This run uses the ASAP7 PDK with modified .lib files. The gates' delay, capacitance and power values were changed, so the results differ from those of the original ASAP7. The other PDK files (.lef, .gds, wire RC) are unchanged.

===== src/rtl/byte_unstriping_rx.sv =====
// Rebuilds a serial byte stream from four byte lanes, absorbing inter-lane skew
// in small per-lane FIFOs. Output order is lane0, lane1, lane2, lane3, repeating.
module byte_unstriping_rx #(
    parameter int DEPTH    = 4,
    parameter int SKEW_MAX = 8
) (
    input  logic       clk,
    input  logic       reset,
    input  logic       valid_in0,
    input  logic       valid_in1,
    input  logic       valid_in2,
    input  logic       valid_in3,
    input  logic [7:0] data_in0,
    input  logic [7:0] data_in1,
    input  logic [7:0] data_in2,
    input  logic [7:0] data_in3,
    output logic [7:0] data_out,
    output logic       valid_out,
    output logic       aligned,
    output logic       overflow_err,
    output logic       skew_err,
    output logic [1:0] fsm_state
);
    localparam int AW  = $clog2(DEPTH);
    localparam int CW  = AW + 1;
    localparam int SCW = $clog2(SKEW_MAX + 1);

    typedef enum logic [1:0] {
        IDLE  = 2'd0,
        ALIGN = 2'd1,
        RUN   = 2'd2,
        ERROR = 2'd3
    } state_t;

    state_t         state;
    logic [1:0]     lane_ptr;
    logic [SCW-1:0] skew_cnt;

    logic [7:0]    mem  [4][DEPTH];
    logic [AW-1:0] wptr [4];
    logic [AW-1:0] rptr [4];
    logic [CW-1:0] cnt  [4];

    logic [3:0] vin;
    logic [7:0] din [4];
    logic [3:0] empty, full, push, pop, wr_en, ovf;
    logic       all_ne, any_ne, ovf_any;
    logic [7:0] head;

    assign vin       = {valid_in3, valid_in2, valid_in1, valid_in0};
    assign fsm_state = state;

    always_comb begin
        din[0] = data_in0;
        din[1] = data_in1;
        din[2] = data_in2;
        din[3] = data_in3;
        for (int i = 0; i < 4; i++) begin
            empty[i] = (cnt[i] == '0);
            full[i]  = (cnt[i] == CW'(DEPTH));
            pop[i]   = (state == RUN) && (lane_ptr == 2'(i)) && !empty[i];
            push[i]  = vin[i] && (state != ERROR);
            // A full FIFO may still accept a byte if its head leaves in the same cycle.
            wr_en[i] = push[i] && (!full[i] || pop[i]);
            ovf[i]   = push[i] && full[i] && !pop[i];
        end
        all_ne  = ~|empty;
        any_ne  = ~&empty;
        ovf_any = |ovf;
        head    = mem[lane_ptr][rptr[lane_ptr]];
    end

    always_ff @(posedge clk) begin
        for (int i = 0; i < 4; i++) begin
            if (wr_en[i]) mem[i][wptr[i]] <= din[i];
        end
    end

    always_ff @(posedge clk or posedge reset) begin
        if (reset) begin
            for (int i = 0; i < 4; i++) begin
                wptr[i] <= '0;
                rptr[i] <= '0;
                cnt[i]  <= '0;
            end
        end else begin
            for (int i = 0; i < 4; i++) begin
                if (state == ERROR) begin
                    wptr[i] <= '0;
                    rptr[i] <= '0;
                    cnt[i]  <= '0;
                end else begin
                    if (wr_en[i]) wptr[i] <= wptr[i] + 1'b1;
                    if (pop[i])   rptr[i] <= rptr[i] + 1'b1;
                    if (wr_en[i] && !pop[i])      cnt[i] <= cnt[i] + 1'b1;
                    else if (!wr_en[i] && pop[i]) cnt[i] <= cnt[i] - 1'b1;
                end
            end
        end
    end

    always_ff @(posedge clk or posedge reset) begin
        if (reset) begin
            state        <= IDLE;
            lane_ptr     <= 2'd0;
            skew_cnt     <= '0;
            data_out     <= 8'h00;
            valid_out    <= 1'b0;
            aligned      <= 1'b0;
            overflow_err <= 1'b0;
            skew_err     <= 1'b0;
        end else begin
            case (state)
                IDLE: begin
                    valid_out <= 1'b0;
                    lane_ptr  <= 2'd0;
                    if (all_ne) begin
                        state   <= RUN;
                        aligned <= 1'b1;
                    end else if (any_ne) begin
                        state    <= ALIGN;
                        skew_cnt <= '0;
                    end
                end
                ALIGN: begin
                    valid_out <= 1'b0;
                    if (all_ne) begin
                        state    <= RUN;
                        aligned  <= 1'b1;
                        lane_ptr <= 2'd0;
                    end else begin
                        skew_cnt <= skew_cnt + 1'b1;
                        if (skew_cnt == SCW'(SKEW_MAX - 1)) begin
                            state    <= ERROR;
                            skew_err <= 1'b1;
                        end
                    end
                end
                RUN: begin
                    if (!empty[lane_ptr]) begin
                        data_out  <= head;
                        valid_out <= 1'b1;
                        lane_ptr  <= lane_ptr + 2'd1;
                    end else begin
                        valid_out <= 1'b0;
                        // Realign only on a word boundary so lane order is never broken.
                        if (lane_ptr == 2'd0 && !any_ne) begin
                            state   <= IDLE;
                            aligned <= 1'b0;
                        end
                    end
                end
                default: begin
                    valid_out <= 1'b0;
                    aligned   <= 1'b0;
                end
            endcase
            if (ovf_any) begin
                state        <= ERROR;
                overflow_err <= 1'b1;
                valid_out    <= 1'b0;
                aligned      <= 1'b0;
            end
        end
    end
endmodule


===== config.mk =====
export PLATFORM = asap7
export DESIGN_NAME = byte_unstriping_rx
export DESIGN_NICKNAME = d
export VERILOG_FILES = /design/src/rtl/byte_unstriping_rx.sv
export SDC_FILE = /design/constraint.sdc
export NUM_CORES = 1
export LEC_CHECK = 0
export ABC_AREA = 1
export ABC_CLOCK_PERIOD_IN_PS = 190
export BC_NLDM_LIB_FILES = /design/modified/asap7sc7p5t_AO_RVT_FF_nldm_211120.lib /design/modified/asap7sc7p5t_INVBUF_RVT_FF_nldm_220122.lib /design/modified/asap7sc7p5t_OA_RVT_FF_nldm_211120.lib /design/modified/asap7sc7p5t_SIMPLE_RVT_FF_nldm_211120.lib /design/modified/asap7sc7p5t_SEQ_RVT_FF_nldm_220123.lib
export BUFFER_PORTS_ARGS = -buffer_cell BUFx2_ASAP7_75t_R
export CELL_PAD_IN_SITES_DETAIL_PLACEMENT = 0
export CELL_PAD_IN_SITES_GLOBAL_PLACEMENT = 1
export CORE_ASPECT_RATIO = 0.75
export CORE_MARGIN = 1.2
export CORE_UTILIZATION = 45
export CORNER = BC
export CTS_CLUSTER_SIZE = 25
export DETAILED_ROUTE_END_ITERATION = 7
export GPL_TIMING_DRIVEN = 0
export HOLD_SLACK_MARGIN = 10.0
export PLACE_DENSITY = 0.84
export SYNTH_ARGS = -nofsm -noshare
export SYNTH_HDL_FRONTEND = slang
export SYNTH_SLANG_ARGS = --single-unit

===== constraint.sdc =====
# times in ps, capacitances in fF
create_clock -name clk -period 190 [get_ports clk]
set_clock_uncertainty 10 [all_clocks]
set_input_delay 38 -clock clk [delete_from_list [all_inputs] [get_ports clk]]
set_output_delay 38 -clock clk [all_outputs]
set_load 2 [all_outputs]

===== asap7_excerpts/config.mk =====
# Excerpt of asap7/config.mk
# A value set with ?= is a default, which the design's own settings replace.
export DONT_USE_CELLS          = *x1p*_ASAP7* *xp*_ASAP7*
export DONT_USE_CELLS          += SDF* ICG*
export IO_PLACER_H             ?= M4
export IO_PLACER_V             ?= M5
export MIN_ROUTING_LAYER       ?= M2
export MIN_CLK_ROUTING_LAYER   ?= M4
export MAX_ROUTING_LAYER       ?= M7

===== asap7_excerpts/tech.lef =====
# Excerpt of asap7/lef/asap7_tech_1x_201209.lef
LAYER M1
  TYPE ROUTING ;
  DIRECTION VERTICAL ;
  PITCH 0.036 ;
  WIDTH 0.018 ;
END M1
LAYER M2
  TYPE ROUTING ;
  DIRECTION HORIZONTAL ;
  WIDTH 0.018 ;
  PITCH 0.045 0.036 ;
END M2
LAYER M3
  TYPE ROUTING ;
  DIRECTION VERTICAL ;
  PITCH 0.036 ;
  WIDTH 0.018 ;
END M3
LAYER M4
  TYPE ROUTING ;
  DIRECTION HORIZONTAL ;
  PITCH 0.048 ;
  WIDTH 0.024 ;
END M4
LAYER M5
  TYPE ROUTING ;
  DIRECTION VERTICAL ;
  PITCH 0.048 ;
  WIDTH 0.024 ;
END M5
LAYER M6
  TYPE ROUTING ;
  DIRECTION HORIZONTAL ;
  PITCH 0.064 ;
  WIDTH 0.032 ;
END M6
LAYER M7
  TYPE ROUTING ;
  DIRECTION VERTICAL ;
  PITCH 0.064 ;
  WIDTH 0.032 ;
  TYPE ROUTING ;
  DIRECTION VERTICAL ;
END M7
# Excerpt of asap7/lef/asap7sc7p5t_28_R_1x_220121a.lef
SITE asap7sc7p5t
  CLASS CORE ;
  SIZE 0.054 BY 0.270 ;
END asap7sc7p5t

===== asap7_excerpts/setRC.tcl =====
# Excerpt of asap7/setRC.tcl
# Resistance in kohm and capacitance in fF, per um of wire. Final timing uses extracted values instead.
set_layer_rc -layer M2 -resistance 4.62311E-02 -capacitance 1.84542E-01
set_layer_rc -layer M3 -resistance 3.63251E-02 -capacitance 1.53955E-01
set_layer_rc -layer M4 -resistance 2.03083E-02 -capacitance 1.89434E-01
set_layer_rc -layer M5 -resistance 1.93005E-02 -capacitance 1.71593E-01
set_layer_rc -layer M6 -resistance 1.18619E-02 -capacitance 1.76146E-01
set_layer_rc -layer M7 -resistance 1.25311E-02 -capacitance 1.47030E-01
set_wire_rc -signal -resistance 3.23151E-02 -capacitance 1.73323E-01
set_wire_rc -clock -resistance 5.13971E-02 -capacitance 1.44549E-01

===== asap7_excerpts/modified/cells.lib =====
/* Modified .lib (not the original ASAP7 values) */
/* An excerpt, not the whole library; the values are the modified ones that the flow read. It holds,
   for a selection of cell families, the type with the most total area after synthesis of run 1. It
   also covers part of the worst setup path after synthesis of run 1. Delay tables are given for
   some arcs of that path, cut to the rows and columns near its slews and loads. Where several
   tables fit an arc's edges, the slowest sets its delay; tables that set no delay on this path are
   left out. The other tables are samples, cut to their first index points. All files have the units
   and conditions of the first. Other cells, attributes and tables are omitted. */
/* /design/modified/asap7sc7p5t_AO_RVT_FF_nldm_211120.lib (modified) */
library (asap7sc7p5t_AO_RVT_FF_nldm_211120) {
  delay_model : table_lookup;
  capacitive_load_unit (1,ff);
  leakage_power_unit : "1pW";
  time_unit : "1ps";
  voltage_unit : "1V";
  input_threshold_pct_fall : 50;
  input_threshold_pct_rise : 50;
  nom_voltage : 0.77;
  output_threshold_pct_fall : 50;
  output_threshold_pct_rise : 50;
  slew_lower_threshold_pct_fall : 10;
  slew_lower_threshold_pct_rise : 10;
  slew_upper_threshold_pct_fall : 90;
  slew_upper_threshold_pct_rise : 90;
  lu_table_template (delay_template_7x7_x1) {
    variable_1 : input_net_transition;
    variable_2 : total_output_net_capacitance;
  }
  cell (AO21x1_ASAP7_75t_R) {
    area : 0.08748;
    leakage_power () {
      value : 63.1516;
    }
    pin (Y) {
      direction : output;
      function : "(A1 * A2) + (B)";
    }
    pin (A1) {
      direction : input;
      capacitance : 0.601408;
    }
    pin (A2) {
      direction : input;
      capacitance : 0.615148;
    }
    pin (B) {
      direction : input;
      capacitance : 0.615429;
    }
  }
  cell (AO21x2_ASAP7_75t_R) {
    area : 0.10206;
    pin (Y) {
      direction : output;
      function : "(A1 * A2) + (B)";
      timing () {
        related_pin : "B";
        timing_sense : positive_unate;
        timing_type : combinational;
        when : "(!A1 * A2)";
        cell_rise (delay_template_7x7_x1) {
          index_1 ("5, 10");
          index_2 ("1.44, 2.88, 5.76");
          values ( \
            "9.69445, 11.5502, 14.8765", \
            "10.9848, 12.8391, 16.1676" \
          );
        }
      }
    }
    pin (A1) {
      direction : input;
      capacitance : 0.601046;
    }
    pin (A2) {
      direction : input;
      capacitance : 0.616491;
    }
    pin (B) {
      direction : input;
      capacitance : 0.616737;
    }
  }
}
/* /design/modified/asap7sc7p5t_INVBUF_RVT_FF_nldm_220122.lib (modified) */
library (asap7sc7p5t_INVBUF_RVT_FF_nldm_211120) {
  lu_table_template (delay_template_7x7_x1) {
    variable_1 : input_net_transition;
    variable_2 : total_output_net_capacitance;
  }
  cell (BUFx12f_ASAP7_75t_R) {
    area : 0.26244;
    pin (Y) {
      direction : output;
      function : "A";
      timing () {
        related_pin : "A";
        timing_sense : positive_unate;
        timing_type : combinational;
        cell_fall (delay_template_7x7_x1) {
          index_1 ("5, 10, 20, 40");
          index_2 ("5.76, 11.52");
          values ( \
            "15.315, 17.4986", \
            "17.3185, 19.5038", \
            "21.0809, 23.283", \
            "26.5304, 28.8454" \
          );
        }
      }
    }
    pin (A) {
      direction : input;
      capacitance : 2.26352;
    }
  }
  cell (BUFx2_ASAP7_75t_R) {
    area : 0.0729;
    leakage_power () {
      value : 94.8067;
    }
    pin (Y) {
      direction : output;
      function : "A";
    }
    pin (A) {
      direction : input;
      capacitance : 0.502027;
    }
  }
  cell (INVx1_ASAP7_75t_R) {
    area : 0.04374;
    leakage_power () {
      value : 30.6592;
    }
    pin (Y) {
      direction : output;
      function : "!A";
    }
    pin (A) {
      direction : input;
      capacitance : 0.670042;
    }
  }
  cell (INVx4_ASAP7_75t_R) {
    area : 0.08748;
    pin (Y) {
      direction : output;
      function : "!A";
      timing () {
        related_pin : "A";
        timing_sense : negative_unate;
        timing_type : combinational;
        cell_rise (delay_template_7x7_x1) {
          index_1 ("10, 20");
          index_2 ("2.88, 5.76");
          values ( \
            "7.83884, 10.6543", \
            "10.2916, 13.9718" \
          );
        }
      }
    }
    pin (A) {
      direction : input;
      capacitance : 2.54143;
    }
  }
}
/* /design/modified/asap7sc7p5t_OA_RVT_FF_nldm_211120.lib (modified) */
library (asap7sc7p5t_OA_RVT_FF_nldm_211120) {
  lu_table_template (delay_template_7x7_x1) {
    variable_1 : input_net_transition;
    variable_2 : total_output_net_capacitance;
  }
  power_lut_template (power_template_7x7_x1) {
    variable_1 : input_transition_time;
    variable_2 : total_output_net_capacitance;
  }
  cell (OA21x2_ASAP7_75t_R) {
    area : 0.10206;
    leakage_power () {
      value : 127.864;
    }
    pin (Y) {
      direction : output;
      function : "(A1 * B) + (A2 * B)";
      timing () {
        related_pin : "A1";
        timing_sense : positive_unate;
        timing_type : combinational;
        cell_rise (delay_template_7x7_x1) {
          index_1 ("5, 10, 20");
          index_2 ("1.44, 2.88");
          values ( \
            "10.8883, 12.65", \
            "11.9057, 13.6678", \
            "13.8563, 15.6003" \
          );
        }
      }
      internal_power () {
        related_pin : "B";
        when : "(!A1 * A2)";
        rise_power (power_template_7x7_x1) {
          index_1 ("5, 10");
          index_2 ("1.44, 2.88, 5.76");
          values ( \
            "0.386925, 0.404831, 0.424785", \
            "0.376411, 0.393129, 0.414143" \
          );
        }
      }
    }
    pin (A1) {
      direction : input;
      capacitance : 0.562705;
    }
    pin (A2) {
      direction : input;
      capacitance : 0.590126;
    }
    pin (B) {
      direction : input;
      capacitance : 0.579052;
    }
  }
}
/* /design/modified/asap7sc7p5t_SIMPLE_RVT_FF_nldm_211120.lib (modified) */
library (asap7sc7p5t_SIMPLE_RVT_FF_nldm_250407) {
  lu_table_template (delay_template_7x7) {
    variable_1 : input_net_transition;
    variable_2 : total_output_net_capacitance;
  }
  power_lut_template (power_template_7x7) {
    variable_1 : input_transition_time;
    variable_2 : total_output_net_capacitance;
  }
  cell (AND3x1_ASAP7_75t_R) {
    area : 0.08748;
    cell_leakage_power : 38.0446;
    leakage_power () {
      value : 38.0446;
    }
    pin (Y) {
      direction : output;
      function : "(A * B * C)";
      timing () {
        related_pin : "A";
        timing_sense : positive_unate;
        timing_type : combinational;
        cell_rise (delay_template_7x7) {
          index_1 ("5, 10");
          index_2 ("0.72, 1.44, 2.88");
          values ( \
            "18.9206, 21.9957, 27.2466", \
            "20.429, 23.487, 28.7297" \
          );
        }
      }
    }
    pin (A) {
      direction : input;
      capacitance : 0.555324;
    }
    pin (B) {
      direction : input;
      capacitance : 0.52058;
    }
    pin (C) {
      direction : input;
      capacitance : 0.548604;
    }
  }
  cell (NAND2x1_ASAP7_75t_R) {
    area : 0.08748;
    cell_leakage_power : 43.0835;
    leakage_power () {
      value : 43.0835;
    }
    pin (Y) {
      direction : output;
      function : "(!A) + (!B)";
      internal_power () {
        related_pin : "B";
        rise_power (power_template_7x7) {
          index_1 ("5, 10");
          index_2 ("0.72, 1.44");
          values ( \
            "0.383308, 0.41908", \
            "0.3496, 0.380635" \
          );
        }
      }
    }
    pin (A) {
      direction : input;
      capacitance : 0.960292;
    }
    pin (B) {
      direction : input;
      capacitance : 0.961689;
    }
  }
  cell (NAND2x2_ASAP7_75t_R) {
    area : 0.1458;
    pin (Y) {
      direction : output;
      function : "(!A) + (!B)";
      timing () {
        related_pin : "B";
        timing_sense : negative_unate;
        timing_type : combinational;
        cell_fall (delay_template_7x7) {
          index_1 ("10, 20");
          index_2 ("1.44, 2.88, 5.76");
          values ( \
            "4.75259, 6.14081, 8.41777", \
            "5.7479, 7.58085, 10.4881" \
          );
        }
      }
    }
    pin (A) {
      direction : input;
      capacitance : 1.86819;
    }
    pin (B) {
      direction : input;
      capacitance : 1.97737;
    }
  }
  cell (NOR2x1_ASAP7_75t_R) {
    area : 0.08748;
    cell_leakage_power : 26.6063;
    leakage_power () {
      value : 26.6063;
    }
    pin (Y) {
      direction : output;
      function : "(!A * !B)";
      timing () {
        related_pin : "B";
        timing_sense : negative_unate;
        timing_type : combinational;
        cell_rise (delay_template_7x7) {
          index_1 ("5, 10");
          index_2 ("0.72, 1.44");
          values ( \
            "5.07708, 6.74507", \
            "6.24814, 8.01558" \
          );
        }
      }
    }
    pin (A) {
      direction : input;
      capacitance : 1.28554;
    }
    pin (B) {
      direction : input;
      capacitance : 1.30294;
    }
  }
  cell (OR2x2_ASAP7_75t_R) {
    area : 0.08748;
    cell_leakage_power : 59.8074;
    leakage_power () {
      value : 59.8074;
    }
    pin (Y) {
      direction : output;
      function : "(A) + (B)";
    }
    pin (A) {
      direction : input;
      capacitance : 0.688943;
    }
    pin (B) {
      direction : input;
      capacitance : 0.68645;
    }
  }
  cell (OR3x1_ASAP7_75t_R) {
    area : 0.08748;
    pin (Y) {
      direction : output;
      function : "(A) + (B) + (C)";
      timing () {
        related_pin : "A";
        timing_sense : positive_unate;
        timing_type : combinational;
        cell_fall (delay_template_7x7) {
          index_1 ("5, 10, 20");
          index_2 ("0.72, 1.44");
          values ( \
            "15.4792, 17.6846", \
            "16.5383, 18.7354", \
            "18.9879, 21.1833" \
          );
        }
      }
    }
    pin (A) {
      direction : input;
      capacitance : 0.784434;
    }
    pin (B) {
      direction : input;
      capacitance : 0.735824;
    }
    pin (C) {
      direction : input;
      capacitance : 0.775522;
    }
  }
  cell (TIEHIx1_ASAP7_75t_R) {
    area : 0.04374;
    cell_leakage_power : 0.726471;
    leakage_power () {
      value : 0.726471;
    }
    pin (H) {
      direction : output;
      function : "1";
    }
  }
  cell (XOR2x2_ASAP7_75t_R) {
    area : 0.16038;
    cell_leakage_power : 119.867;
    leakage_power () {
      value : 119.867;
    }
    pin (Y) {
      direction : output;
      function : "(A * !B) + (!A * B)";
      timing () {
        related_pin : "A";
        timing_sense : non_unate;
        timing_type : combinational;
        cell_rise (delay_template_7x7) {
          index_1 ("5, 10");
          index_2 ("1.44, 2.88, 5.76");
          values ( \
            "26.2874, 29.2294, 34.2376", \
            "27.9572, 30.9039, 35.9111" \
          );
        }
      }
    }
    pin (A) {
      direction : input;
      capacitance : 0.846452;
    }
    pin (B) {
      direction : input;
      capacitance : 0.919479;
    }
  }
}
/* /design/modified/asap7sc7p5t_SEQ_RVT_FF_nldm_220123.lib (modified) */
library (asap7sc7p5t_SEQ_RVT_FF_nldm_220123) {
  lu_table_template (delay_template_7x7) {
    variable_1 : input_net_transition;
    variable_2 : total_output_net_capacitance;
  }
  power_lut_template (passive_power_template_7x1) {
    variable_1 : input_transition_time;
  }
  cell (DFFASRHQNx1_ASAP7_75t_R) {
    area : 0.37908;
    pin (QN) {
      direction : output;
      function : "IQN";
      timing () {
        related_pin : "CLK";
        timing_sense : non_unate;
        timing_type : rising_edge;
        cell_rise (delay_template_7x7) {
          index_1 ("5, 10");
          index_2 ("1.44, 2.88");
          values ( \
            "28.3331, 32.4138", \
            "29.4007, 33.4834" \
          );
        }
      }
    }
    pin (CLK) {
      direction : input;
      capacitance : 0.467931;
    }
    pin (D) {
      direction : input;
      capacitance : 0.579789;
    }
    pin (RESETN) {
      direction : input;
      capacitance : 0.746705;
    }
    pin (SETN) {
      direction : input;
      capacitance : 1.08295;
    }
    ff (IQN,IQNN) {
      clear : "!SETN";
      clocked_on : "CLK";
      next_state : "!D";
      preset : "!RESETN";
    }
  }
  cell (DFFHQNx1_ASAP7_75t_R) {
    area : 0.2916;
    leakage_power () {
      value : 150.698;
    }
    pin (QN) {
      direction : output;
      function : "IQN";
    }
    pin (CLK) {
      direction : input;
      capacitance : 0.485469;
      internal_power () {
        when : "(!D * !QN)";
        fall_power (passive_power_template_7x1) {
          index_1 ("5, 10");
          values ( \
            "1.1314, 1.12227" \
          );
        }
      }
    }
    pin (D) {
      direction : input;
      capacitance : 0.577855;
    }
    ff (IQN,IQNN) {
      clocked_on : "CLK";
      next_state : "!D";
    }
  }
}

The following results are with the modified .lib, not the original.
Cells and area after synthesis of run 1, for the excerpt's cell types

Cells by type:

| cell                          | count | area of all instances (um^2) |
|---|---|---|
| DFFHQNx1                      | 128   | 37.325 |
| DFFASRHQNx1                   | 48    | 18.196 |
| NAND2x1                       | 172   | 15.047 |
| OA21x2                        | 96    | 9.798 |
| NOR2x1                        | 94    | 8.223 |
| AO21x1                        | 78    | 6.823 |
| INVx1                         | 147   | 6.430 |
| NAND2x2                       | 14    | 2.041 |
| AND3x1                        | 15    | 1.312 |
| BUFx2                         | 16    | 1.166 |
| AO21x2                        | 8     | 0.816 |
| OR2x2                         | 8     | 0.700 |
| XOR2x2                        | 4     | 0.642 |
| BUFx12f                       | 2     | 0.525 |
| OR3x1                         | 2     | 0.175 |
| INVx4                         | 1     | 0.087 |
| TIEHIx1                       | 1     | 0.044 |
| types not in the excerpt (20) | 191   | 24.101 |
| total                         | 1025  | 133.451 |

Cell delays on the worst setup path before layout of run 1

No wires, ideal clock.

Path kind: reg2reg
Launch clock arrival: 0.0 ps

Arc by arc:

| cell        | arc       | edges        | input slew (ps) | fanout | output load (fF) | cell delay (ps) |
|---|---|---|---|---|---|---|
| DFFASRHQNx1 | CLK -> QN | rise -> rise | 0.0             | 1      | 2.26             | 29.6 |
| BUFx12f     | A -> Y    | rise -> rise | 16.5            | 8      | 11.89            | 21.1 |
| NOR2x2      | B -> Y    | rise -> fall | 13.5            | 8      | 11.36            | 17.4 |
| INVx5       | A -> Y    | fall -> rise | 28.4            | 5      | 5.11             | 13.7 |
| NAND2x2     | B -> Y    | rise -> fall | 16.4            | 2      | 3.66             | 7.8 |
| INVx4       | A -> Y    | fall -> rise | 10.2            | 3      | 3.81             | 8.8 |
| NAND2x2     | B -> Y    | rise -> fall | 10.6            | 4      | 3.44             | 6.7 |
| OR3x1       | A -> Y    | fall -> fall | 9.4             | 1      | 1.16             | 17.7 |
| BUFx6f      | A -> Y    | fall -> fall | 9.5             | 7      | 10.06            | 21.1 |
| BUFx12f     | A -> Y    | fall -> fall | 14.9            | 10     | 7.53             | 19.9 |
| NOR2x1      | B -> Y    | fall -> rise | 9.4             | 1      | 0.61             | 5.8 |
| AO21x2      | B -> Y    | rise -> rise | 8.4             | 1      | 0.58             | 9.5 |

Data arrival time: 179.0 ps
Required time: 169.6 ps
Slack: -9.4 ps

The following results are with the modified .lib, not the original.
==> results.py, run 1 <==
metrics = {
    "logic_synthesis": {
        "yosysSeqAreaShare": 0.4160,
        "yosys_register_bits": 176,
        "yosysWarnings": 1,
        "netlist_instances": 1025,
        "synth.avg_cell_area_um2": 0.1302,
        "ys_types": 37,
        "synth_area_um2": 133.5,
    },
    "timing": {
        "fin_crit_ps": 205.3,
        "worst_pin_slew_ps": 65.27,
        "timing.slew.headroom": 0.7960,
        "clock.fmax_mhz": 4872,
        "hold_viol_final": 0,
        "fin_hold_ws_ps": 12.83,
        "finalSetupViolations": 87,
        "fin_ws_ps": -15.27,
        "setup_tns_ps": -431.2,
        "grt_setup_unrepaired": "yes",
        "slew_viol_final": 0,
        "fin_crit_sh": 1.080,
    },
    "pwr": {
        "cellPowerDensity_mw_per_mm2": 21280,
        "vdd_drop_max_uv": 8629,
        "total_leakage_power_nw": 114.5,
    },
    "grt": {
        "grtUsagem4": 0.03168,
        "track_usage": 0.09449,
        "busiest_layer": "M2",
        "use_m2": 0.2487,
        "grt_max_degree": 34,
        "grt.overflow.total": 0,
        "grt_first_pass_wirelength_mm": 4.558,
        "gr-usage-m3": 0.1657,
        "first_global_vias": 8473,
    },
    "setup_path": {
        "critPathCaptureType": "register",
        "critPathMostFrequentCell": "NAND2x2",
        "arrival_ps": 272,
        "critPathLaunch": "fsm_state[1]$_DFFE_PP0P_",
        "path_delay_family": "buffers and inverters",
        "critical_path.startpoint_type": "register",
        "path_cells": "BUFx12f -> BUFx6f -> NOR2x2 -> INVx5 -> NAND2x2 -> INVx4 -> NAND2x2 -> NOR2x2 -> NAND2x2 -> BUFx6f -> NOR2x1 -> AO21x1",
        "worst-setup-path-type": "reg2reg",
        "critical_path_required_ps": 257,
        "cp_slowest_cell": "DFFASRHQNx1",
        "crit_buf_inv": 5,
        "crit_path_max_fanout": 5,
        "r2r-start": "fsm_state[1]$_DFFE_PP0P_",
        "max_stage_delay_ps": 33,
    },
    "finish": {
        "regArea_um2": 55.52,
        "fin_area_um2": 167.7,
        "multi_input_area_um2": 69.31,
        "nFillCells": 1526,
        "mostFrequentLayoutCell": "NAND2x1",
        "drive_above_1_share": 0.3848,
        "layout_common_cells": "162 x NAND2x1, 145 x BUFx2, 140 x INVx1",
        "n_antenna_cell": 0,
        "area_delta_synth_final_pct": 25.66,
        "fin_cells": 1441,
        "nNetsFinal": 1358,
    },
    "drt": {
        "ant_nets": 0,
        "wl_mm": 3.140,
        "first_pass_iters": 4,
        "drcViolationCount": 0,
        "drt-wirelength-per-cell_um": 2.179,
        "viasPerCell": 6.846,
        "drt_iter0_drc": 184,
        "num_vias": 9865,
    },
    "floorplan": {
        "die-height_um": 17.31,
        "core_area_um2": 288.9,
        "start_util": 0.4619,
        "io_pins": 52,
        "row_count": 54,
        "chipWidth_um": 22.28,
        "die-area_um2": 385.8,
    },
    "placement": {
        "dp.final_hpwl_mm": 2.244,
        "gp_congestion": 0.5622,
        "portBuffers": 51,
        "dp_worst_setup_slack_ps": -27.59,
        "placed_area_um2": 143.2,
        "place_inst": 1232,
    },
    "status": {
        "status": "complete, but fails checks",
        "violations": "negative setup slack",
    },
    "clocking": {
        "clk_path_buf_depth": 2,
        "cts_tree": "done",
        "cts_buffers": 17,
        "cts_root_buf": "BUFx4",
        "clock_latency_ps": 80,
        "clk_pin_slew_ps": 16,
        "cts_max_level": 4,
        "clkSinkCount": 176,
    },
    "hold_path": {
        "hp-class": "in2reg",
        "hp-start": "valid_in0",
    },
    "flow_run": {
        "maxCapViolCount": 0,
    },
}
[final timing paths]
path | end | slack, ps | depth (start not counted)
worst max-delay path | mem[2][28]$_DFFE_PP_ | -15 | 12
worst min-delay path | wptr[6]$_DFFE_PP0P_ | 13 | 6
worst max register to register | mem[2][28]$_DFFE_PP_ | -15 | 12
worst min register to register | cnt[10]$_DFFE_PP0P_ | 20 | 1
max in group asynchronous | rptr[0]$_DFFE_PP0P_ | 111 | 6
min in group asynchronous | cnt[11]$_DFFE_PP0P_ | 24 | 6
[area by class of cell]
cell class / instances / area share
clock inverter: 10 / 0.004608
sequential: 176 / 0.3311
inverter: 157 / 0.04564
buffer: 30 / 0.02504
clock buffer: 22 / 0.02287
timing repair buffer: 234 / 0.1262
tie: 48 / 0.01252
tap: 108 / 0.01878
multi-input combinational: 656 / 0.4133
[sequential cells by signal (all words and copies together), names as in the netlist, 2 cells and up]
signal and flops:
rptr 8, lane_ptr 2, wptr 8, cnt 12, data_out 8, mem 128, skew_cnt 4, fsm_state 2
[layer usage]
| metal | share of wire | wire length, um |
|---|---|---|
| M2 | 0.44 | 1369 |
| M3 | 0.44 | 1376 |
| M4 | 0.11 | 342 |
| M5 | 0.017 | 52 |
| M6 | 0 | 0 |
| M7 | 0 | 0 |
[worst reg2reg max path: cells and delay by family (launching register included)]
kind                   cells  stage delay (ps)
and+or+nand+nor            6               69
AOI/OAI and AO/OA          1               14
DFF                        1               33
buffers and inverters      5               78
[cell usage after synthesis]
| master | number | area share |
|---|---|---|
| AND2x2 | 3 | 0.0020 |
| AND3x1 | 15 | 0.0098 |
| AND3x4 | 1 | 0.0015 |
| AO21x1 | 78 | 0.051 |
| AO21x2 | 8 | 0.0061 |
| AO22x1 | 19 | 0.019 |
| AO32x1 | 1 | 0.00087 |
| AOI211x1 | 1 | 0.0013 |
| AOI21x1 | 16 | 0.014 |
| AOI22x1 | 8 | 0.0087 |
| BUFx12f | 2 | 0.0039 |
| BUFx2 | 16 | 0.0087 |
| BUFx3 | 13 | 0.0085 |
| BUFx4f | 2 | 0.0017 |
| BUFx6f | 8 | 0.0087 |
| DFFASRHQNx1 | 48 | 0.14 |
| DFFHQNx1 | 128 | 0.28 |
| INVx1 | 147 | 0.048 |
| INVx2 | 5 | 0.0022 |
| INVx3 | 2 | 0.0011 |
| INVx4 | 1 | 0.00066 |
| INVx5 | 2 | 0.0015 |
| NAND2x1 | 172 | 0.11 |
| NAND2x2 | 14 | 0.015 |
| NAND3x1 | 14 | 0.017 |
| NOR2x1 | 94 | 0.062 |
| NOR2x2 | 4 | 0.0044 |
| NOR3x1 | 8 | 0.0096 |
| OA211x2 | 8 | 0.0070 |
| OA21x2 | 96 | 0.073 |
| OA22x2 | 19 | 0.021 |
| OAI21x1 | 51 | 0.045 |
| OAI22x1 | 6 | 0.0066 |
| OR2x2 | 8 | 0.0052 |
| OR3x1 | 2 | 0.0013 |
| TIEHIx1 | 1 | 0.00033 |
| XOR2x2 | 4 | 0.0048 |
[report_power, final]
part	internal (mW)	switching [mW]	total (mW)	leakage (nW)
Combinational	0.0905	0.0528	0.143	86.6
Sequential	1.89	0	1.89	23.6
Clock	1.02	0.515	1.53	4.36
[stage by stage]
step	power [mW]	utilization
detailed placement	2.036	0.4956
floorplan	1.992	-
global route	3.625	0.5804
global placement	2.032	0.4944
CTS	3.572	0.5519
finish	3.569	0.5804
[kinds of logic after synthesis]
logic type      count (synthesis)  share of synthesized area
flops                         176                     0.4160
buf+inv                       198                    0.08533
other cells                     1                  0.0003278
compound gates                311                     0.2531
simple gates                  335                     0.2404
xor+xnor                        4                   0.004807
[repair_timing]
action | in CTS | in global routing
pin swaps | 13 | 56
setup buffers | 36 | 38
hold buffers | 97 | 1
setup endpoints to repair | 159 | 145
cloned | 4 | 12
gates resized for setup | 68 | 96
hold endpoints to repair | 168 | 2
Power figures use the tool's default switching activity.
==> inputs of run 2 (changes only) <==
--- a/config.mk
+++ b/config.mk
@@ -15,11 +15,12 @@
 export CORE_MARGIN = 1.2
 export CORE_UTILIZATION = 45
 export CORNER = BC
+export CTS_BUF_LIST = BUFx8_ASAP7_75t_R BUFx16f_ASAP7_75t_R
 export CTS_CLUSTER_SIZE = 25
 export DETAILED_ROUTE_END_ITERATION = 7
 export GPL_TIMING_DRIVEN = 0
 export HOLD_SLACK_MARGIN = 10.0
-export PLACE_DENSITY = 0.84
+export PLACE_DENSITY = 0.86
 export SYNTH_ARGS = -nofsm -noshare
 export SYNTH_HDL_FRONTEND = slang
 export SYNTH_SLANG_ARGS = --single-unit
The following results are with the modified .lib, not the original.
==> results.py, run 2 (synthesis gave the netlist of run 1 again) <==
metrics = {
    "status": {
        "status": "complete, but fails checks",
        "violations": "negative setup slack",
    },
    "clocking": {
        "clk_path_buf_depth": 2,
        "cts_root_buf": "BUFx8",
        "cts_tree": "done",
        "clock_latency_ps": 74,
        "clk_pin_slew_ps": 13,
        "cts_max_level": 4,
        "clkSinkCount": 176,
        "cts_buffers": 17,
    },
    "pwr": {
        "total_leakage_power_nw": 109.5,
        "cellPowerDensity_mw_per_mm2": 25510,
        "vdd_drop_max_uv": 9387,
    },
    "finish": {
        "mostFrequentLayoutCell": "NAND2x1",
        "nFillCells": 1468,
        "drive_above_1_share": 0.3619,
        "layout_common_cells": "160 x NAND2x1, 148 x BUFx2, 143 x INVx1",
        "n_antenna_cell": 0,
        "area_delta_synth_final_pct": 23.40,
        "regArea_um2": 55.52,
        "nNetsFinal": 1322,
        "fin_util": 0.5699,
        "largest_reg_flops": 128,
        "multi_input_area_um2": 68.26,
    },
    "setup_path": {
        "max_stage_delay_ps": 33,
        "critPathCaptureType": "output pin",
        "crit_path_max_fanout": 4,
        "cp_slowest_cell": "DFFASRHQNx1",
        "crit_end": "fsm_state[1]",
        "worst-setup-path-type": "reg2out",
        "critical_path_required_ps": 142,
        "critical_path.startpoint_type": "register",
        "r2r-start": "fsm_state[0]$_DFFE_PP0P_",
        "rrSetupSlack_ps": -7,
        "arrival_ps": 151,
        "path_cells": "BUFx12f -> INVx8 -> BUFx6f",
        "r2r_cells": 9,
        "critPathLaunch": "fsm_state[1]$_DFFE_PP0P_",
        "r2r_end": "mem[3][13]$_DFFE_PP_",
    },
    "drt": {
        "num_vias": 9627,
        "drcViolationCount": 0,
        "ant_nets": 0,
        "drt-wirelength-per-cell_um": 2.163,
        "first_pass_iters": 3,
        "drt_iter0_drc": 161,
        "wl_mm": 3.037,
        "viasPerCell": 6.857,
    },
    "timing": {
        "fin_hold_ws_ps": 14.54,
        "clock.fmax_mhz": 5022,
        "hold_viol_final": 0,
        "worst_pin_slew_ps": 89.77,
        "finalSetupViolations": 25,
        "grt_setup_unrepaired": "yes",
        "fin_crit_ps": 199.1,
        "fin_crit_sh": 1.048,
        "slew_viol_final": 0,
        "fin_ws_ps": -9.111,
        "timing.slew.headroom": 0.7195,
    },
    "floorplan": {
        "die-area_um2": 385.8,
        "die-height_um": 17.31,
        "core_area_um2": 288.9,
        "io_pins": 52,
        "row_count": 54,
        "start_util": 0.4619,
        "chipWidth_um": 22.28,
    },
    "grt": {
        "first_global_vias": 8479,
        "grt.overflow.total": 0,
        "grt_first_pass_wirelength_mm": 4.541,
        "track_usage": 0.09399,
        "grt_max_degree": 30,
    },
    "placement": {
        "dp.final_hpwl_mm": 2.238,
        "portBuffers": 51,
        "gp_congestion": 0.5756,
    },
    "hold_path": {
        "hp-class": "in2async",
    },
    "flow_run": {
        "maxCapViolCount": 0,
    },
}
[run 2: cell count changes in the layout (fill, tap and decap cells not counted), sizes merged]
| cell | delta |
|---|---|
| BUF | -33 |
| INV | +1 |
| NAND2 | -5 |
[run 2: per-layer routing]
metal / wire, um / GRT usage / share of wire
M7: 0 / 0 / 0
M6: 0 / 0 / 0
M5: 59 / 0.02206 / 0.019
M2: 1337 / 0.2482 / 0.44
M4: 318 / 0.02862 / 0.10
M3: 1322 / 0.1637 / 0.44
[run 2: worst min path at each step]
stage,from,endpoint,slack (ps),depth (start not counted)
floorplan,skew_err$_DFFE_PP0P_,skew_err$_DFFE_PP0P_,14,1
global placement,skew_err$_DFFE_PP0P_,skew_err$_DFFE_PP0P_,14,1
detailed placement,skew_err$_DFFE_PP0P_,skew_err$_DFFE_PP0P_,15,1
CTS,reset,cnt[5]$_DFFE_PP0P_,13,4
global route,data_in3[2],mem[3][10]$_DFFE_PP_,15,5
finish,reset,cnt[11]$_DFFE_PP0P_,15,4
[run 2: layout make-up]
cell class	instances	area share
multi-input combinational	651	0.4145
sequential	176	0.3371
timing repair buffer	200	0.1023
inverter	157	0.04666
clock buffer	20	0.03541
buffer	33	0.02718
tap	108	0.01912
tie	48	0.01275
clock inverter	11	0.004958
[run 2: what timing repair did]
item	CTS	global route
pin swaps	15	18
setup endpoints to repair	153	69
gates resized for setup	66	41
setup buffers	23	28
gates cloned	4	3
endpoints found under the hold margin	169	0
hold buffers	91	0
[run 2: worst max-delay path, delay by kind of cell, from the launching register on]
family	cells	cell delay [ps]
flops	1	33
buf+inv	3	45
[run 2: stage by stage]
| stage | cells | total power, mW | setup WS [ps] | TNS [ps] | cell area, um^2 |
|---|---|---|---|---|---|
| after floorplan | 1072 | 1.992 | -8.496 | -95.42 | 136.0 |
| after global routing | 1404 | 4.261 | -14.80 | -262.2 | 164.7 |
| after global placement | 1231 | 2.032 | -26.46 | -2917 | 142.9 |
| final | 1404 | 4.201 | -9.111 | -72.08 | 164.7 |
| after detailed placement | 1232 | 2.037 | -26.81 | -2231 | 143.2 |
| after CTS | 1374 | 4.211 | -10.63 | -86.90 | 160.3 |
[run 2: report_power, final]
part,switching (mW),internal (mW),total [mW]
Combinational,0.0521,0.0827,0.135
Sequential,0,1.90,1.90
Clock,0.564,1.60,2.17
Total,0.616,3.58,4.20
==> inputs of run 3 (changes only) <==
--- a/config.mk
+++ b/config.mk
@@ -6,7 +6,7 @@
 export NUM_CORES = 1
 export LEC_CHECK = 0
 export ABC_AREA = 1
-export ABC_CLOCK_PERIOD_IN_PS = 190
+export ABC_CLOCK_PERIOD_IN_PS = 215
 export BC_NLDM_LIB_FILES = /design/modified/asap7sc7p5t_AO_RVT_FF_nldm_211120.lib /design/modified/asap7sc7p5t_INVBUF_RVT_FF_nldm_220122.lib /design/modified/asap7sc7p5t_OA_RVT_FF_nldm_211120.lib /design/modified/asap7sc7p5t_SIMPLE_RVT_FF_nldm_211120.lib /design/modified/asap7sc7p5t_SEQ_RVT_FF_nldm_220123.lib
 export BUFFER_PORTS_ARGS = -buffer_cell BUFx2_ASAP7_75t_R
 export CELL_PAD_IN_SITES_DETAIL_PLACEMENT = 0
@@ -20,7 +20,8 @@
 export DETAILED_ROUTE_END_ITERATION = 7
 export GPL_TIMING_DRIVEN = 0
 export HOLD_SLACK_MARGIN = 10.0
-export PLACE_DENSITY = 0.86
+export MAX_ROUTING_LAYER = M5
+export PLACE_DENSITY = 0.83
 export SYNTH_ARGS = -nofsm -noshare
 export SYNTH_HDL_FRONTEND = slang
 export SYNTH_SLANG_ARGS = --single-unit
==> constraint.sdc (replaced) <==
# times in ps, capacitances in fF
create_clock -name clk -period 215 [get_ports clk]
set_clock_uncertainty 10 [all_clocks]
set_input_delay 43 -clock clk [delete_from_list [all_inputs] [get_ports clk]]
set_output_delay 43 -clock clk [all_outputs]
set_load 2 [all_outputs]
The following results are with the modified .lib, not the original.
==> results.py, run 3 (synthesis gave the netlist of run 1 again) <==
metrics = {
    "status": {
        "status": "completed",
    },
    "pwr": {
        "cellPowerDensity_mw_per_mm2": 23740,
        "internal_power_mw": 3.142,
        "total_leakage_power_nw": 95.15,
        "comb_power_share": 0.031,
        "vdd_drop_max_uv": 12210,
        "power.switching_uw": 566.9,
        "sw_frac_of_total": 0.1528,
        "pwr-share-seq": 0.453,
        "power_frac_clock": 0.516,
    },
    "grt": {
        "grt_first_pass_wirelength_mm": 4.506,
        "grt.overflow.total": 0,
        "track_usage": 0.1223,
        "grt_max_degree": 29,
        "first_global_vias": 8145,
    },
    "setup_path": {
        "r2r_cells": 10,
        "worst-setup-path-type": "reg2reg",
        "critical_path.startpoint_type": "register",
        "arrival_ps": 260,
        "r2r-start": "lane_ptr[1]$_DFFE_PP0P_",
        "critical_path_required_ps": 265,
        "critPathCaptureType": "register",
        "rrSetupSlack_ps": 4,
        "crit_path_max_fanout": 10,
        "critPathLaunch": "lane_ptr[1]$_DFFE_PP0P_",
        "r2r_end": "data_out[0]$_DFFE_PP0P_",
    },
    "floorplan": {
        "io_pins": 52,
        "start_util": 0.4619,
        "row_count": 54,
        "die-area_um2": 385.8,
        "core_area_um2": 288.9,
        "die-height_um": 17.31,
        "chipWidth_um": 22.28,
    },
    "clocking": {
        "cts_buffers": 17,
        "clk_pin_slew_ps": 13,
        "cts_tree": "done",
        "clk_path_buf_depth": 2,
        "cts_max_level": 4,
        "clock_latency_ps": 75,
        "clkSinkCount": 176,
        "cts_root_buf": "BUFx8",
    },
    "placement": {
        "place_inst": 1232,
        "gp_congestion": 0.6354,
        "dp_worst_setup_slack_ps": -4.035,
        "portBuffers": 51,
        "dp.final_hpwl_mm": 2.242,
        "placed_area_um2": 142.7,
    },
    "flow_run": {
        "maxCapViolCount": 0,
    },
    "timing": {
        "slew_viol_final": 0,
        "clock.fmax_mhz": 4747,
        "hold_viol_final": 0,
        "fin_hold_ws_ps": 10.15,
        "timing.slew.headroom": 0.6290,
        "fin_crit_ps": 210.7,
        "fin_ws_ps": 4.337,
        "fin_crit_sh": 0.9798,
        "finalSetupViolations": 0,
        "worst_pin_slew_ps": 118.7,
    },
    "drt": {
        "viasPerCell": 6.886,
        "wl_m4_um": 281,
        "drt_iter0_drc": 129,
        "num_vias": 9276,
        "dr.max_layer_used": "M5",
        "ant_nets": 0,
        "wl_m3_mm": 1.247,
        "wl_m2_mm": 1.356,
        "drt-wirelength-per-cell_um": 2.186,
        "first_pass_iters": 4,
        "wl_mm": 2.944,
        "drcViolationCount": 0,
    },
    "finish": {
        "fin_util": 0.5407,
        "mostFrequentLayoutCell": "NAND2x1",
        "nNetsFinal": 1264,
        "drive_above_1_share": 0.3099,
        "largest_reg_flops": 128,
        "n_antenna_cell": 0,
        "layout_common_cells": "171 x NAND2x1, 148 x INVx1, 143 x BUFx2",
        "fin_cells": 1347,
        "fin_area_um2": 156.2,
        "area_delta_synth_final_pct": 17.08,
    },
    "hold_path": {
        "hp-class": "in2async",
    },
}
run 3: what timing repair did:
action,4_1_cts,5_1_grt
gates resized for setup,2,18
hold buffers,80,0
hold endpoints to repair,170,0
setup buffers,4,5
pin swaps,0,0
endpoints found under the setup margin,26,46
run 3: area by class of cell:
cell class,count,area [um^2]
Timing Repair Buffer,141,10.75
Clock inverter,13,1.283
Clock buffer,19,5.657
Buffer,35,3.849
Fill cell,1491,132.7
Inverter,157,7.319
Sequential cell,176,55.52
Tap cell,108,3.149
Tie cell,48,2.100
Multi-Input combinational cell,650,66.62
run 3: worst max path at each step:
stage,endpoint,cells past startpoint
final,data_out[0]$_DFFE_PP0P_,10
after global routing,fsm_state[0],3
after floorplan,mem[2][21]$_DFFE_PP_,11
after detailed placement,mem[2][21]$_DFFE_PP_,11
after CTS,fsm_state[0],3
after global placement,mem[2][22]$_DFFE_PP_,11
run 3: per-stage QoR:
step / setup TNS [ps] / power, mW
after floorplan: 0 / 1.760
after global placement: -12.93 / 1.795
after detailed placement: -19.90 / 1.800
after CTS: 0 / 3.718
after global routing: -1.306 / 3.765
final: 0 / 3.709
run 3: layer usage:
metal | up-vias | track usage
M1 | 3655 | -
M2 | 5099 | 0.2548
M3 | 467 | 0.1602
M4 | 55 | 0.02497
M5 | 0 | 0.02258
M6 | 0 | -
M7 | - | -
run 3: power groups by stage:
stage / clock [mW] / sequential (mW) / combinational [mW]
final: 1.91 / 1.68 / 0.116
after global routing: 1.97 / 1.68 / 0.121
after CTS: 1.92 / 1.68 / 0.116
after detailed placement: 0 / 1.73 / 0.0657
after global placement: 0 / 1.73 / 0.0613
after floorplan: 0 / 1.73 / 0.0265
run 3: worst max-delay path: stages (launching register included):
cell	delay, ps
DFFASRHQNx1	29
BUFx6f	21
INVx3	17
NAND2x1	9
BUFx3	25
BUFx2	34
OA22x2	19
NAND2x1	6
OAI21x1	5
AOI21x1	8
OA21x2	11
